$ cat config.mk
export PLATFORM = ihp-sg13g2
export DESIGN_NAME = dpll_lock_controller
export DESIGN_NICKNAME = d
export VERILOG_FILES = /design/src/rtl/dpll_lock_controller.sv
export SDC_FILE = /design/constraint.sdc
export NUM_CORES = 1
export LEC_CHECK = 0
export ABC_AREA = 1
export BUFFER_PORTS_ARGS = -buffer_cell sg13g2_buf_4
export CAP_MARGIN = 20
export CORE_MARGIN = 20
export CORE_UTILIZATION = 51
export DETAILED_ROUTE_END_ITERATION = 16
export PLACE_DENSITY = 0.77
export SLEW_MARGIN = 20
export SYNTH_ARGS = -nofsm -noshare
export SYNTH_HDL_FRONTEND = slang
export SYNTH_SLANG_ARGS = --single-unit
$ cat constraint.sdc
create_clock -name oscInput -period 1.4 [get_ports oscInput]
set_input_delay 0.21 -clock oscInput [delete_from_list [all_inputs] [get_ports oscInput]]
set_output_delay 0.21 -clock oscInput [all_outputs]
set_load 0.01 [all_outputs]
$ cat src/rtl/dpll_lock_controller.sv
// dpll_lock_controller: DPLL loop sequencer.
// Counts DLF carry/borrow slips over windows of reference edges. Runs the DLF in a
// narrow-K acquisition gear until slip activity stays low, then shifts to a wide-K
// tracking gear and flags lock.
// Optional feature: define DPLL_REF_LOSS_EN to add the reference-loss watchdog.
// Without it, refLost is tied low and REF_TIMEOUT is unused.
module dpll_lock_controller #(
    parameter int unsigned K_ACQ_EXP     = 4,
    parameter int unsigned K_TRK_EXP     = 8,
    parameter int unsigned WINDOW        = 16,
    parameter int unsigned LOCK_THRESH   = 2,
    parameter int unsigned LOCK_COUNT    = 4,
    parameter int unsigned UNLOCK_THRESH = 8,
    parameter int unsigned REF_TIMEOUT   = 4096
) (
    input  logic       oscInput,
    input  logic       reset,
    input  logic       baseClockInput,
    input  logic       dlfCarry,
    input  logic       dlfBorrow,
    output logic [4:0] kExp,
    output logic       dlfEnable,
    output logic       locked,
    output logic [1:0] state,
    output logic [7:0] slipCount,
    output logic       refLost
);

    localparam int unsigned WinW  = $clog2(WINDOW + 1);
    localparam int unsigned GoodW = $clog2(LOCK_COUNT + 1);

    localparam logic [4:0]       KAcq      = 5'(K_ACQ_EXP);
    localparam logic [4:0]       KTrk      = 5'(K_TRK_EXP);
    localparam logic [WinW-1:0]  WinLast   = WinW'(WINDOW - 1);
    localparam logic [GoodW-1:0] GoodLast  = GoodW'(LOCK_COUNT - 1);
    localparam logic [7:0]       LockThr   = 8'(LOCK_THRESH);
    localparam logic [7:0]       UnlockThr = 8'(UNLOCK_THRESH);

    typedef enum logic [1:0] {
        StHold    = 2'd0,
        StAcquire = 2'd1,
        StTrack   = 2'd2
    } state_e;

    // Reference synchroniser and edge detector
    logic sync1_q, sync2_q, sync3_q;
    logic ref_edge_q;

    // Measurement and FSM state
    state_e           state_q;
    logic             hold_cnt_q;
    logic [WinW-1:0]  win_q;
    logic [GoodW-1:0] good_q;
    logic [7:0]       acc_q;
    logic [7:0]       slip_q;
    logic [4:0]       kexp_q;
    logic             en_q;
    logic             locked_q;

    logic [8:0] acc_sum;
    logic [7:0] slip_d;
    logic       win_end;
    logic       ref_timeout;

    // Two-flop synchroniser, then a registered rising-edge pulse (3 cycles after the ref edge)
    always_ff @(posedge oscInput or posedge reset) begin
        if (reset) begin
            sync1_q    <= 1'b0;
            sync2_q    <= 1'b0;
            sync3_q    <= 1'b0;
            ref_edge_q <= 1'b0;
        end else begin
            sync1_q    <= baseClockInput;
            sync2_q    <= sync1_q;
            sync3_q    <= sync2_q;
            ref_edge_q <= sync2_q & ~sync3_q;
        end
    end

    // Saturating accumulate, including this cycle's slips
    always_comb begin
        acc_sum = {1'b0, acc_q} + {8'd0, dlfCarry} + {8'd0, dlfBorrow};
        slip_d  = acc_sum[8] ? 8'hFF : acc_sum[7:0];
        win_end = ref_edge_q && (win_q == WinLast);
    end

`ifdef DPLL_REF_LOSS_EN
    logic [12:0] wd_q;
    logic        ref_lost_q;

    // Fires on the cycle that completes REF_TIMEOUT cycles without a reference edge
    assign ref_timeout = !ref_lost_q && !ref_edge_q && (wd_q == 13'(REF_TIMEOUT - 1));

    // Watchdog: restarts on every ref edge, freezes once the reference is declared lost
    always_ff @(posedge oscInput or posedge reset) begin
        if (reset) begin
            wd_q       <= 13'd0;
            ref_lost_q <= 1'b0;
        end else if (ref_edge_q) begin
            wd_q       <= 13'd0;
            ref_lost_q <= 1'b0;
        end else if (ref_timeout) begin
            wd_q       <= 13'd0;
            ref_lost_q <= 1'b1;
        end else if (!ref_lost_q) begin
            wd_q       <= wd_q + 13'd1;
        end
    end

    assign refLost = ref_lost_q;
`else
    logic unused_ref_timeout;

    assign unused_ref_timeout = ^REF_TIMEOUT;
    assign ref_timeout        = 1'b0;
    assign refLost            = 1'b0;
`endif

    // Gear-shift FSM with registered outputs and measurement counters
    always_ff @(posedge oscInput or posedge reset) begin
        if (reset) begin
            state_q    <= StHold;
            hold_cnt_q <= 1'b0;
            win_q      <= '0;
            good_q     <= '0;
            acc_q      <= 8'd0;
            slip_q     <= 8'd0;
            kexp_q     <= KAcq;
            en_q       <= 1'b0;
            locked_q   <= 1'b0;
        end else if (ref_timeout) begin
            state_q    <= StHold;
            hold_cnt_q <= 1'b0;
            win_q      <= '0;
            good_q     <= '0;
            acc_q      <= 8'd0;
            kexp_q     <= KAcq;
            en_q       <= 1'b0;
            locked_q   <= 1'b0;
        end else begin
            case (state_q)
                StHold: begin
                    // Slips are ignored until the loop is running
                    acc_q    <= 8'd0;
                    win_q    <= '0;
                    good_q   <= '0;
                    kexp_q   <= KAcq;
                    en_q     <= 1'b0;
                    locked_q <= 1'b0;
                    if (ref_edge_q) begin
                        if (hold_cnt_q) begin
                            state_q    <= StAcquire;
                            hold_cnt_q <= 1'b0;
                            en_q       <= 1'b1;
                        end else begin
                            hold_cnt_q <= 1'b1;
                        end
                    end
                end
                StAcquire, StTrack: begin
                    if (win_end) begin
                        slip_q <= slip_d;
                        acc_q  <= 8'd0;
                        win_q  <= '0;
                        if (state_q == StAcquire) begin
                            if (slip_d <= LockThr) begin
                                if (good_q == GoodLast) begin
                                    state_q  <= StTrack;
                                    kexp_q   <= KTrk;
                                    locked_q <= 1'b1;
                                    good_q   <= '0;
                                end else begin
                                    good_q   <= good_q + GoodW'(1);
                                end
                            end else begin
                                good_q <= '0;
                            end
                        end else if (slip_d > UnlockThr) begin
                            state_q  <= StAcquire;
                            kexp_q   <= KAcq;
                            locked_q <= 1'b0;
                            good_q   <= '0;
                        end
                    end else begin
                        acc_q <= slip_d;
                        if (ref_edge_q) begin
                            win_q <= win_q + WinW'(1);
                        end
                    end
                end
                default: begin
                    state_q  <= StHold;
                    kexp_q   <= KAcq;
                    en_q     <= 1'b0;
                    locked_q <= 1'b0;
                end
            endcase
        end
    end

    assign kExp      = kexp_q;
    assign dlfEnable = en_q;
    assign locked    = locked_q;
    assign state     = state_q;
    assign slipCount = slip_q;

endmodule
==> metrics, run 1 <==
WL Metal3 2210 µm; Post-DP Area 3410 µm²; endpoint class of the critical path flip-flop; mux cell area share after synthesis 3.68%; crit path cell chain nor2_2 -> o21ai_1 -> nand4_1 -> buf_1 -> nor3_2 -> nand3_1 -> buf_4 -> nand3_1 -> nor2b_1 -> a21oi_2 -> buf_1 -> nand2_2 -> nand2_1 -> nand2_1; worst path arrival time 1.65 ns; maximum vdd drop 11.5 mV; DR WL Metal4 133 µm; max incr delay on CP 0.20 ns; syn_area_per_cell 15.8 µm²; relative slew slack 91.6%; Yosys top cell area share 55.4%; Yosys reg bits 34; number of antenna diodes 0; CP Data Required Time 1.50 ns; Setup TNS -1.21 ns; drt total wl 5300 µm; GPL Wtd Cong 0.504; pwr dens 747 nW/µm²; Buffers on Ports 18; largest net degree at the start of global routing 9; failing checks setup timing; share of cells above drive strength 1 21.4%; max-fanout violation count 0; status finished with violations; Initial DRC Count 88; num ports 23; GR Overflow Total 0; largest family of logic cells by synthesized area simple AND/OR/NAND/NOR gates; Leak 0.134 µW; vias post-DR 1,415; final setup skew 0.00436 ns; simple-gate share of the synthesized area 24.1%; critical path class reg2reg; Final setup viols 14; DRC viols 0; Final Hold Fails 0; Max Root-Sink Buffers 2; design area 3700 µm²; Power Total 2760 µW; gr usage total 5.63%; Final min period 1.55 ns; nets 253; Final period util 111%; startpoint types flip-flop; die width 117 µm; tapcell count 0; number of distinct library cells after synthesis 25; WL/cell 21.0 µm; Max Freq 644 MHz; ranking of synthesized cells by area dfrbpq_1 (55%), nand2_1 (8.9%), nor2_1 (5.3%); Syn Inst Count 190; initial core utilization 54.8%; clk slew on worst S/H paths 0.04 ns; clock sink count 34; TritonCTS buffer count 9; Max Slew Vio Count 0; initial antenna violation count 0; global-route wire length before repair 8610 µm; fin util 67.4%; Clk Tree Root Cell buf_4; H-tree Lvls 3; Compound-Gate Fraction of Synth Area 8.51%; Hold-fix buffers, CTS 0; Synth Cell Area 3000 µm²; crit path max-delay cell type dfrbpq_2; Slew @ Worst Pin 0.212 ns; CP Max Fanout 7; area of the core 5480 µm²; final setup margin -0.153 ns; drt pass-1 iters 4; Clock Latency Late Sink 0.22 ns; Reg2Reg Setup Slack -0.15 ns; die area 13,600 µm²; Hold Path Class in2reg; XOR/XNOR Fraction of Synth Area 2.42%; number of vias per cell 5.62; Metal2 WL 2960 µm; vias in the first global route 1,478; sequential share of the synthesized area 55.4%; number of synthesis warnings 1; synthesis-to-finish area growth 23.0%; RSZ-0062 raised after global routing true; die span in y 117 µm; TritonCTS clock tree built; area leader, netlist dfrbpq_1; Row Count 19; max_cap viols 0; detailed placement HPWL 3910 µm; Post-DRT Antenna Nets 0
cells in the final DEF, fill, tap and decap left out:
master,netlist,routed
inv_2,1,2
xnor2_1,5,5
buf_2,0,6
dfrbpq_1,34,33
nand2_1,37,30
dfrbpq_2,0,1
buf_4,1,28
nor2b_1,7,7
a221oi_1,1,1
nor2_2,1,4
o21ai_1,15,15
nand3_1,10,10
mux2_2,1,1
a21oi_2,1,2
or2_1,1,1
nand2_2,2,9
nand2b_1,3,3
a21oi_1,10,9
inv_1,19,24
nor2_1,22,19
and2_1,3,3
nor3_2,1,1
mux2_1,5,5
tielo,1,4
nor3_1,2,2
nand4_1,1,1
buf_1,6,26
flip-flops by register name, summed over array words and instances (netlist names):
name and cells:
ref_edge_q 1, win_q 5, dlfEnable 1, acc_q 8, kExp 2, hold_cnt_q 1, slipCount 8, sync3_q 1
good_q 3, state 2, sync2_q 1, sync1_q 1
final cells by class:
| cell class | count | area (µm²) |
|---|---|---|
| clock buffers | 9 | 131 |
| clock inverters | 6 | 32.7 |
| repair buffers | 51 | 519 |
| tie cells | 4 | 29.0 |
| flip-flops and latches | 34 | 1670 |
| inverters | 20 | 112 |
| fillers | 267 | 1790 |
| multi-input cells | 128 | 1200 |
where the power goes:
group	internal, µW	switching (µW)
Combinational	299	414
Sequential	1500	76.3
Clock	248	227
routing by layer:
metal / part of all wire (%) / GRT usage, %
Metal3: 42 / 8.54
Metal2: 56 / 14.8
Metal5: 0 / 0
Metal4: 2.5 / 0
final timing paths:
path | start | endpoint | depth (start not counted)
worst max-delay path | acc_q[0] | kExp[3] | 14
worst min-delay path | baseClockInput | sync1_q | 1
worst max register to register | acc_q[0] | kExp[3] | 14
worst min register to register | sync1_q | sync2_q | 0
max in group asynchronous | reset | slipCount[4] | 4
min in group asynchronous | reset | good_q[1] | 2
logic make-up (layout without fill, tap and decap cells):
kind of cell           Yosys count  in the layout
AND/OR/NAND/NOR                 90             90
flip-flops                      34             34
AO/OA/AOI/OAI                   27             27
buffers and inverters           27             86
multiplexers                     6              6
XOR/XNOR                         5              5
other                            1              4
stage by stage:
step | hold slack, ns | setup WS, ns | cells
after floorplan | 0.184 | -0.104 | 193
after global placement | 0.187 | -0.0705 | 227
after detailed placement | 0.184 | -0.174 | 227
after CTS | 0.0692 | -0.0907 | 249
after global routing | 0.0567 | -0.313 | 252
final | 0.0786 | -0.153 | 252
cell usage after synthesis:
cell type  number
nand4_1         1
tielo           1
nor3_2          1
nand2b_1        3
a21oi_1        10
xnor2_1         5
nor2_2          1
o21ai_1        15
nand3_1        10
mux2_1          5
buf_1           6
nand2_1        37
nor2b_1         7
nor3_1          2
a221oi_1        1
buf_4           1
nand2_2         2
dfrbpq_1       34
or2_1           1
mux2_2          1
nor2_1         22
and2_1          3
inv_1          19
inv_2           1
a21oi_2         1
timing repair:
action | in CTS | in global routing
setup buffers | 7 | 4
endpoints found under the setup margin | 7 | 19
gates resized for setup | 9 | 7
pin swaps | 7 | 6
critical path, delay by kind of cell, from the launching register on:
family,cells,cell delay (ns)
simple gates,9,0.67
buf+inv,3,0.34
compound gates,2,0.24
flops,1,0.20
Note: power is estimated with default switching activity, not from simulation.
==> inputs of run 2 (changes only) <==
Settings changed: CORE_ASPECT_RATIO from default to 0.9, PLACE_DENSITY 0.77 to 0.83.
==> metrics, run 2 (synthesis gave the netlist of run 1 again) <==
area of the core 5490 µm²; H-tree Lvls 3; vias in the first global route 1,398; Buffers on Ports 18; die width 121 µm; tapcell count 0; Final setup viols 7; status finished with violations; Final min period 1.47 ns; die area 13,600 µm²; final setup margin -0.0667 ns; reg2reg end state[0]; Final period util 105%; TritonCTS buffer count 9; nets 254; Clk Tree Root Cell buf_4; critical path class reg2reg; endpoint class of the critical path flip-flop; share of cells above drive strength 1 19.4%; WL/cell 19.3 µm; Post-DP Area 3420 µm²; Max Slew Vio Count 0; TritonCTS clock tree built; initial antenna violation count 0; die span in y 113 µm; failing checks setup timing; Post-DRT Antenna Nets 0; FF-to-FF Start acc_q[0]; drt total wl 4880 µm; num ports 23; startpoint types flip-flop; RSZ-0062 raised after global routing true; Hold Path End sync1_q; Max Root-Sink Buffers 2; Final Hold Fails 0; GR Overflow Total 0; synthesis-to-finish area growth 22.6%; Max Freq 682 MHz; CP Data Required Time 1.51 ns; Slew @ Worst Pin 0.213 ns; maximum vdd drop 10.7 mV; GR Layer Usage Metal3 8.68%; Non-Filler Instances 253; max_cap viols 0; detailed placement HPWL 3760 µm; clk slew on worst S/H paths 0.04 ns; commonest cells after routing, fill and taps aside nand2_1 (35), dfrbpq_1 (33), buf_4 (29), buf_1 (25), inv_1 (24); vias post-DR 1,321; final setup skew 0.00423 ns; initial core utilization 54.8%; Reg2Reg Setup Slack -0.07 ns; area of the multi-input gates 1180 µm²; # placed instances 228; largest net degree at the start of global routing 9; Reg2Reg Depth 13; Most Crowded Layer GR Metal2; Sequential Area 1670 µm²; gr usage total 5.58%; Clock Latency Late Sink 0.22 ns; Hold Crit Depth 1; relative slew slack 91.5%; design area 3690 µm²; Row Count 18; max-fanout violation count 0; # fillers 283; commonest non-fill, non-tap cell in the layout nand2_1; worst path arrival time 1.57 ns; global-route wire length before repair 8230 µm; Initial DRC Count 59; DRC viols 0; CP Max Fanout 6; drt pass-1 iters 4; Setup TNS -0.377 ns; Hold Path Class in2reg; Leak 0.132 µW; Metal2 Use GR 14.3%; number of vias per cell 5.22; number of antenna diodes 0; pwr dens 731 nW/µm²; Hold Startpoint baseClockInput; GPL Wtd Cong 0.487; Metal4 Usage GRT 0%; clock sink count 34
## run 2: power breakdown
group / internal [µW] / switching (µW) / total, µW
logic: 275 / 365 / 640
clock network: 248 / 230 / 478
registers: 1500 / 76.2 / 1570
## run 2: worst max-delay path, cell delays in order, from the launching register on
cell and delay, ns:
dfrbpq_2 0.20, nor2_2 0.04, o21ai_1 0.11, nand4_1 0.14
buf_1 0.11, nor3_2 0.08, nand3_1 0.10, buf_4 0.11
nand3_1 0.05, nand2_2 0.05, a21oi_2 0.13, buf_1 0.11
nand3_1 0.08, nand2_1 0.05
## run 2: metrics by stage
step	worst slack (ns)	power, µW	utilization [%]	hold slack (ns)
6_report	-0.0667	2690	67.2	0.0740
5_1_grt	-0.193	2860	67.2	0.0464
2_1_floorplan	-0.104	1950	-	0.184
3_5_place_dp	-0.133	2180	62.3	0.188
4_1_cts	-0.0564	2690	66.8	0.0701
3_3_place_gp	-0.0860	2160	62.3	0.191
## run 2: area by class of cell
| cell class | count | share of cell area [%] |
|---|---|---|
| clock buffer | 9 | 3.55 |
| clock inverter | 6 | 0.886 |
| inverter | 20 | 3.05 |
| multi-input combinational | 128 | 32.0 |
| sequential | 34 | 45.2 |
| tie | 4 | 0.788 |
| timing repair buffer | 52 | 14.5 |
## run 2: timing repair
item,CTS,global route
hold buffers,0,0
pin swaps,8,5
gates resized for setup,4,4
hold endpoints to repair,0,0
gates cloned,0,0
setup buffers,9,2
endpoints found under the setup margin,7,9
## run 2: how the worst max path moves through the flow
stage               startpoint  depth (start not counted)         to
finish                acc_q[0]                         13   state[0]
global route          acc_q[0]                         12   state[1]
CTS                   acc_q[0]                         12  good_q[1]
detailed placement   dlfBorrow                         12    kExp[3]
global placement     dlfBorrow                         12    kExp[2]
floorplan            dlfBorrow                         12  good_q[0]
## run 2: layer usage
metal / vias to the layer above / wire length [µm]
Metal1: 748 / -
Metal2: 559 / 2730
Metal3: 14 / 2110
Metal4: 0 / 46
Metal5: - / 0
==> inputs of run 3 (changes only) <==
Settings changed: CAP_MARGIN 20 to default, SETUP_SLACK_MARGIN from default to 0.2.
==> metrics, run 3 (synthesis gave the netlist of run 1 again) <==
status finished with violations; failing checks setup timing; area of the core 5490 µm²; critical path class reg2reg; num ports 23; Row Count 18; Clock Latency Late Sink 0.23 ns; Initial DRC Count 77; Post-DRT Antenna Nets 0; gr usage total 5.72%; nets 259; Clk Tree Root Cell buf_4; clk slew on worst S/H paths 0.04 ns; vias post-DR 1,418; detailed placement HPWL 3770 µm; CP bufs+invs 6; Buffers on Ports 18; worst path arrival time 1.62 ns; design area 3790 µm²; Hold Path Class in2reg; initial antenna violation count 0; final setup margin -0.114 ns; Final setup viols 13; Hold Crit Depth 1; DRC viols 0; vias in the first global route 1,384; Metal4 Usage GRT 0.0705%; die span in y 113 µm; CP Max Fanout 3; share of cells above drive strength 1 25.2%; max-fanout violation count 0; drt pass-1 iters 4; clock sink count 34; commonest cells after routing, fill and taps aside dfrbpq_1 (33), nand2_1 (30), buf_4 (29), buf_1 (26), inv_1 (24); largest net degree at the start of global routing 9; number of vias per cell 5.50; tapcell count 0; number of antenna diodes 0; TritonCTS buffer count 9; Metal2 Use GR 15.1%; maximum vdd drop 7.46 mV; # fillers 274; Leak 0.128 µW; Final period util 108%; drt total wl 5340 µm; pwr dens 721 nW/µm²; Final Hold Fails 0; synthesis-to-finish area growth 26.1%; die area 13,600 µm²; CP top delay family buffers and inverters; fin util 69.0%; GR Overflow Total 0; Max Slew Vio Count 0; global-route wire length before repair 8340 µm; Max Root-Sink Buffers 2; relative slew slack 92.5%; startpoint types flip-flop; H-tree Lvls 3; max incr delay on CP 0.20 ns; cell repeated most along the worst path buf_1; max_cap viols 0; Reg2Reg Depth 14; initial core utilization 54.8%; final setup skew 0.00751 ns; instance count on the critical path 14; Max Freq 660 MHz; Final min period 1.51 ns; crit path cell chain nor2_2 -> o21ai_1 -> nand4_1 -> buf_1 -> nor3_2 -> buf_1 -> buf_1 -> buf_2 -> buf_1 -> buf_2 -> and2_2 -> nand2b_1 -> o21ai_1 -> a21oi_1; Slew @ Worst Pin 0.189 ns; TritonCTS clock tree built; Post-DP Area 3420 µm²; endpoint class of the critical path flip-flop; commonest non-fill, non-tap cell in the layout dfrbpq_1; Most Crowded Layer GR Metal2; crit path max-delay cell type dfrbpq_2; CP Data Required Time 1.50 ns; RSZ-0062 raised after global routing true; GPL Wtd Cong 0.490; WL/cell 20.7 µm; die width 121 µm; GR Layer Usage Metal3 8.52%
run 3: cell types whose count changed in the layout (fill, tap and decap cells not counted), sizes merged:
cell	before	now
buf	61	66
run 3: layer usage:
metal / routed length [µm] / vias up
Metal5: 0 / -
Metal4: 122 / 0
Metal3: 2280 / 30
Metal2: 2940 / 622
Metal1: - / 766
run 3: worst reg2reg max path, stage by stage, from the launching register on:
cell and delay [ns]:
dfrbpq_2 0.20, nor2_2 0.04, o21ai_1 0.11, nand4_1 0.16, buf_1 0.11, nor3_2 0.08, buf_1 0.09, buf_1 0.08
buf_2 0.08, buf_1 0.07, buf_2 0.07, and2_2 0.10, nand2b_1 0.06, o21ai_1 0.06, a21oi_1 0.08
run 3: path summary, 6_finish.rpt:
kind / to / from / slack [ns]
max in group asynchronous: acc_q[1] / reset / 0.75
worst min-delay path: sync1_q / baseClockInput / 0.07
worst max register to register: slipCount[6] / acc_q[0] / -0.11
worst min register to register: sync2_q / sync1_q / 0.20
worst max-delay path: slipCount[6] / acc_q[0] / -0.11
min in group asynchronous: state[0] / reset / 0.30
run 3: repair_timing:
action	4_1_cts	5_1_grt
pin swaps	9	11
gates resized for setup	13	15
setup buffers	9	6
hold buffers	0	0
setup endpoints to repair	16	23
run 3: where the power goes:
part | switching, µW | internal, µW
registers | 80.7 | 1500
logic | 382 | 283
clock network | 241 | 248
run 3: area by class of cell:
cell class | instances | area, µm² | area share [%]
sequential | 34 | 1670 | 44.0
inverter | 20 | 112 | 2.97
tie | 4 | 29.0 | 0.766
timing repair buffer | 57 | 593 | 15.7
clock buffer | 9 | 131 | 3.45
multi-input combinational | 128 | 1220 | 32.3
clock inverter | 6 | 32.7 | 0.862
run 3: metrics by stage:
stage	instances	setup slack, ns	hold WS, ns	power, µW	TNS, ns
floorplan	193	-0.104	0.184	1950	-0.658
global placement	228	-0.0793	0.190	2160	-0.426
detailed placement	228	-0.134	0.189	2180	-0.765
CTS	252	-0.0235	0.0643	2700	-0.0806
global route	258	-0.245	0.0450	2880	-2.63
finish	258	-0.114	0.0704	2730	-1.12
